--- src/rtl/approx_mult_error_profiler.sv ---
// Exhaustive error profiler for approximate multipliers: sweeps every (A,B) pair,
// compares approximate vs exact products and accumulates error statistics.
// Latency: N = 2^(2W) sweep cycles + LAT drain cycles, then a one-cycle done pulse.
// Backpressure: none; one operand pair per cycle, start is ignored unless idle.
// Ports:
//   clk, rst                 clock and synchronous active-high reset
//   start                    begin a sweep (honoured only while idle)
//   A, B                     operands driven to both multiplier instances
//   S_approx, S_exact        products returned LAT cycles after the operands
//   busy, done               sweep/drain in progress; results-final pulse
//   err_count .. max_err_B   accumulated error statistics
module approx_mult_error_profiler #(
  parameter int W   = 8,
  parameter int LAT = 0
) (
  input  logic             clk,
  input  logic             rst,
  input  logic             start,
  output logic [W-1:0]     A,
  output logic [W-1:0]     B,
  input  logic [2*W-1:0]   S_approx,
  input  logic [2*W-1:0]   S_exact,
  output logic             busy,
  output logic             done,
  output logic [2*W:0]     err_count,
  output logic [4*W:0]     sum_abs_err,
  output logic [4*W+1:0]   sum_signed_err,
  output logic [2*W-1:0]   max_abs_err,
  output logic [W-1:0]     max_err_A,
  output logic [W-1:0]     max_err_B
);

  typedef enum logic [1:0] {IDLE, SWEEP, DRAIN, DONE} state_e;

  localparam logic [2:0] DRAIN_LAST = 3'((LAT > 0) ? LAT - 1 : 0);

  state_e         state_q, state_d;
  logic [2*W-1:0] cnt_q, cnt_d;
  logic [2:0]     drain_q, drain_d;
  logic           last_pair;

  // Operand counter: low half is A (inner), high half is B (outer).
  assign last_pair = (cnt_q == '1);

  // ---------------- FSM: state register ----------------
  always_ff @(posedge clk) begin
    if (rst) begin
      state_q <= IDLE;
      cnt_q   <= '0;
      drain_q <= '0;
    end else begin
      state_q <= state_d;
      cnt_q   <= cnt_d;
      drain_q <= drain_d;
    end
  end

  // ---------------- FSM: next state ----------------
  always_comb begin
    state_d = state_q;
    cnt_d   = '0;
    drain_d = '0;
    case (state_q)
      IDLE:  if (start) state_d = SWEEP;
      SWEEP: begin
        cnt_d = cnt_q + 1'b1;  // wraps to 0 after the last pair
        if (last_pair) state_d = (LAT > 0) ? DRAIN : DONE;
      end
      DRAIN: begin
        drain_d = drain_q + 1'b1;
        if (drain_q == DRAIN_LAST) state_d = DONE;
      end
      DONE:  state_d = IDLE;
      default: state_d = IDLE;
    endcase
  end

  // ---------------- FSM: outputs ----------------
  always_comb begin
    busy = (state_q == SWEEP) || (state_q == DRAIN);
    done = (state_q == DONE);
    A    = (state_q == SWEEP) ? cnt_q[W-1:0]   : '0;
    B    = (state_q == SWEEP) ? cnt_q[2*W-1:W] : '0;
  end

  // ---------------- Sample tag pipeline ----------------
  // The tag that reaches the capture point matches the product currently on S_*.
  logic         cap_vld;
  logic [W-1:0] cap_a, cap_b;

  generate
    if (LAT == 0) begin : g_comb
      always_comb begin
        cap_vld = (state_q == SWEEP);
        cap_a   = A;
        cap_b   = B;
      end
    end else begin : g_pipe
      logic [LAT-1:0] vld_q;
      logic [W-1:0]   a_q [LAT];
      logic [W-1:0]   b_q [LAT];

      always_ff @(posedge clk) begin
        if (rst) begin
          vld_q <= '0;
          for (int i = 0; i < LAT; i++) begin
            a_q[i] <= '0;
            b_q[i] <= '0;
          end
        end else begin
          vld_q[0] <= (state_q == SWEEP);
          a_q[0]   <= A;
          b_q[0]   <= B;
          for (int i = 1; i < LAT; i++) begin
            vld_q[i] <= vld_q[i-1];
            a_q[i]   <= a_q[i-1];
            b_q[i]   <= b_q[i-1];
          end
        end
      end

      always_comb begin
        cap_vld = vld_q[LAT-1];
        cap_a   = a_q[LAT-1];
        cap_b   = b_q[LAT-1];
      end
    end
  endgenerate

  // ---------------- Error datapath ----------------
  logic signed [2*W:0] err;
  logic [2*W-1:0]      abs_err;

  assign err     = $signed({1'b0, S_approx}) - $signed({1'b0, S_exact});
  // Subtract in the direction that cannot underflow, so |e| stays 2W bits.
  assign abs_err = err[2*W] ? (S_exact - S_approx) : (S_approx - S_exact);

  always_ff @(posedge clk) begin
    if (rst || (state_q == IDLE && start)) begin
      err_count      <= '0;
      sum_abs_err    <= '0;
      sum_signed_err <= '0;
      max_abs_err    <= '0;
      max_err_A      <= '0;
      max_err_B      <= '0;
    end else if (cap_vld) begin
      if (S_approx != S_exact) err_count <= err_count + 1'b1;
      sum_abs_err    <= sum_abs_err + {{(2*W+1){1'b0}}, abs_err};
      sum_signed_err <= sum_signed_err + {{(2*W+1){err[2*W]}}, err};
      // Strictly greater: ties keep the earliest sample in sweep order.
      if (abs_err > max_abs_err) begin
        max_abs_err <= abs_err;
        max_err_A   <= cap_a;
        max_err_B   <= cap_b;
      end
    end
  end

endmodule

--- config.mk ---
export PLATFORM = ihp-sg13g2
export DESIGN_NAME = approx_mult_error_profiler
export DESIGN_NICKNAME = d
export VERILOG_FILES = /design/src/rtl/approx_mult_error_profiler.sv
export SDC_FILE = /design/constraint.sdc
export NUM_CORES = 1
export LEC_CHECK = 0
export BUFFER_PORTS_ARGS = -buffer_cell sg13g2_buf_2
export CORE_MARGIN = 24
export CORE_UTILIZATION = 64
export CTS_CLUSTER_SIZE = 7
export DETAILED_ROUTE_END_ITERATION = 16
export HOLD_SLACK_MARGIN = 0.03
export PLACE_DENSITY = 0.93
export REMOVE_ABC_BUFFERS = 1
export SYNTH_ARGS = -nofsm -noshare
export SYNTH_HDL_FRONTEND = slang
export SYNTH_SLANG_ARGS = --single-unit
--- constraint.sdc ---
create_clock -name clk -period 10.9 [get_ports clk]
set_clock_uncertainty 0.15 [all_clocks]
set_input_delay 2.18 -clock clk [delete_from_list [all_inputs] [get_ports clk]]
set_output_delay 2.18 -clock clk [all_outputs]
set_load 0.005 [all_outputs]
==> impl_metrics.yaml <==
synth:
  syn_avg_cell_area_um2: 13.7
  yosysTopAreaCell: "dfrbpq_1"
  ys_seq_area_share_pct: 34.2
  synth_area_leaders: "dfrbpq_1 34%, nor2_1 7.1%, xnor2_1 7.0%"
  synthFlopType: "dfrbpq_1"
  synth-seq-cells: 137
  synth_cells: 1437
  synthMuxAreaShare_pct: 3.43
  syn_area_mm2: 0.0196
  yosys_warnings: 1
  synth_comb_area_leader: "simple AND/OR/NAND/NOR gates"
  synth_xor_xnor_area_share_pct: 10.8
  yosys.cell_types.count: 39
  synth-compound-area-share_pct: 12.1
  synth-simple-area-share_pct: 32.4
  synth.top_cell.area_share_pct: 34.2
clocking:
  path_clk_slew_ps: 30
  postCtsSetupBuffers: 0
  clkLatencyLatePin_ps: 370
  cts_buffers: 49
  cts_tree: "done"
  clockBufferDepth: 3
  cts_sinks: 137
  root_buffer: "buf_8"
  cts_htree_levels: 5
  cts_hold_buf: 0
  cts_resized: 0
setup_path:
  path_delay_family: "buffers and inverters"
  path_depth: 24
  setup.worst_path.start_class: "primary input"
  critPathRequiredTime_ps: 10980
  worst_path_largest_cell_delay_ps: 340
  r2r_slack_ps: 7310
  cp_slowest_cell: "a221oi_1"
  worst_path_most_repeated_cell: "buf_1"
  critPathKind: "in -> reg"
  arrival_ps: 6480
  r2r_start: "sum_signed_err[0]$_SDFFE_PP0P_"
  rr_worst_depth: 18
  cp.buffers_inverters: 9
  setup.worst_path.end_class: "flip-flop"
  crit_fanout: 8
  critical_path.startpoint: "S_approx[0]"
  crit_path_end: "max_err_B[3]$_SDFFE_PP0P_"
  r2r-end: "sum_signed_err[25]$_SDFFE_PP0P_"
  path_cells: "buf_2 -> nand2b_2 -> a21o_1 -> a221oi_1 -> nor3_2 -> or4_1 -> a21oi_2 -> buf_1 -> buf_1 -> buf_1 -> mux2_1 -> xor2_1 -> nand2_1 -> and4_1 -> and4_1 -> o21ai_1 -> a221oi_1 -> buf_1 -> buf_1 -> buf_1 -> buf_1 -> buf_1 -> nand2b_1 -> a21oi_1"
sta:
  fin_crit_sh_pct: 58.7
  drv_fanout: 1
  min_period_ps: 6400
  timing.slew.headroom_pct: 77.7
  setup-tns-final_ps: 0
  hold_viol: 0
  max_freq_ghz: 0.156
  setup-violations-final: 0
  rsz0062_at_grt: "no"
  worst_slew_pin_slew_ps: 560
  drv_slew: 0
power:
  peakVddDrop_mv: 1.64
  power_mw: 1.69
  cellPowerDensity_mw_per_mm2: 73.0
  p_leak_nw: 562
routing:
  drc: 0
  drt_first_pass_iters: 5
  drt_iter0_markers: 1070
  routedWlPerCell_um: 26.0
  via_per_inst: 6.25
  detail-route-antenna-nets: 0
  vias: 11000
  drt_wl_total_um: 45700
finish:
  diodes: 0
  layout.nets: 1784
  drive_gt1_share_pct: 13.6
  layout_common_cells: "191 x nor2_1, 168 x buf_2, 137 x dfrbpq_1, 137 x tiehi, 113 x nand2_1"
  layout_commonest_cell: "nor2_1"
  area_delta_synth_final_pct: 18.0
  stdcell_count: 1756
global_routing:
  grt_pass1_wl_um: 70100
  grt_max_degree: 17
  antenna_found_initial: 0
  grt_pass1_vias: 10500
  gr-total-overflow: 0
  gr-usage-all-layers_pct: 12.1
die:
  die-area_mm2: 0.0498
  design.core.area_mm2: 0.0297
  die_h_um: 223
  rows: 45
  die_w_um: 223
  pin_count: 169
  tap-cell-count: 0
  initial_core_util_pct: 66.0
status:
  status: "finished, violations left"
  violations: "max-fanout violations"
flow_run:
  drv_cap: 0
placed_design:
  port_buffers: 168
  dp_hpwl_um: 34300
  dp_cells: 1698
  gp_congestion: 0.532
worst_hold_path:
  min_path_cells: 2
  worstHoldPathType: "reg -> reg"
-- logic make-up (layout without fill, tap and decap cells) --
logic type      Yosys count  count (layout)
simple gates            710             710
compound gates          232             232
buf+inv                 174             357
xor+xnor                146             146
flops                   137             137
mux                      37              37
other cells               1             137
-- final cells by class --
type                    count  area (um^2)
fillers                  1263         6570
clock buffers              49         1500
clock inverters             9         49.0
inverters                  65          354
multi-input cells        1125        11500
repair buffers            234         2000
tie cells                 137          994
flip-flops and latches    137         6710
-- synth_stat cells, drive strengths merged (20+ instances only) --
| cell | n |
|---|---|
| a221oi | 31 |
| nor3 | 55 |
| nand3 | 62 |
| nor2 | 193 |
| a21oi | 97 |
| o21ai | 72 |
| and2 | 55 |
| dfrbpq | 137 |
| nor2b | 30 |
| buf | 109 |
| xor2 | 52 |
| mux2 | 37 |
| inv | 65 |
| nand2 | 114 |
| xnor2 | 94 |
| nand2b | 68 |
| nand4 | 21 |
| nor4 | 23 |
| or2 | 20 |
-- per-stage QoR --
| stage | utilization [%] | setup WS (ps) | area, um^2 | hold slack (ps) |
|---|---|---|---|---|
| final | 77.9 | 4500 | 23200 | 147 |
| after detailed placement | 72.7 | 4360 | 21600 | 131 |
| after floorplan | - | 3960 | 19600 | 121 |
| after CTS | 77.9 | 4670 | 23200 | 142 |
| after global placement | 72.7 | 4510 | 21600 | 128 |
| after global routing | 77.9 | 4180 | 23200 | 157 |
-- worst register-to-register path: cells and delay by family, from the launching register on --
family          cells  stage delay (ps)
simple gates        6              930
flops               1              240
mux                 1              180
buf+inv             1              180
compound gates     10             1790
-- report_power, final --
part	switching (mW)	total (mW)	internal, mW
logic	0.195	0.325	0.129
clock network	0.197	0.635	0.437
registers	0.0202	0.732	0.711
-- state kept, by name, summed over array words and instances, names as in the netlist --
signal and cells:
cnt_q 16, max_err_B 8, state_q 2, sum_signed_err 34, max_abs_err 16, err_count 17
drain_q 3, sum_abs_err 33, max_err_A 8
-- worst min-delay path by stage --
stage	from	endpoint	slack [ps]
3_5_place_dp	cnt_q[10]$_SDFF_PP0_	max_err_B[2]$_SDFFE_PP0P_	130
4_1_cts	cnt_q[10]$_SDFF_PP0_	max_err_B[2]$_SDFFE_PP0P_	140
5_1_grt	cnt_q[7]$_SDFF_PP0_	max_err_A[7]$_SDFFE_PP0P_	160
2_1_floorplan	drain_q[0]$_SDFF_PP0_	drain_q[0]$_SDFF_PP0_	120
6_report	cnt_q[10]$_SDFF_PP0_	max_err_B[2]$_SDFFE_PP0P_	150
3_3_place_gp	cnt_q[13]$_SDFF_PP0_	max_err_B[5]$_SDFFE_PP0P_	130
-- routing by layer --
| metal | GRT usage [%] | share of wire (%) | wire, um |
|---|---|---|---|
| Metal2 | 30.8 | 50 | 22800 |
| Metal3 | 18.0 | 42 | 19200 |
| Metal4 | 1.00 | 7.7 | 3530 |
| Metal5 | 0 | 0.11 | 51 |
(Power assumes the default switching activity.)
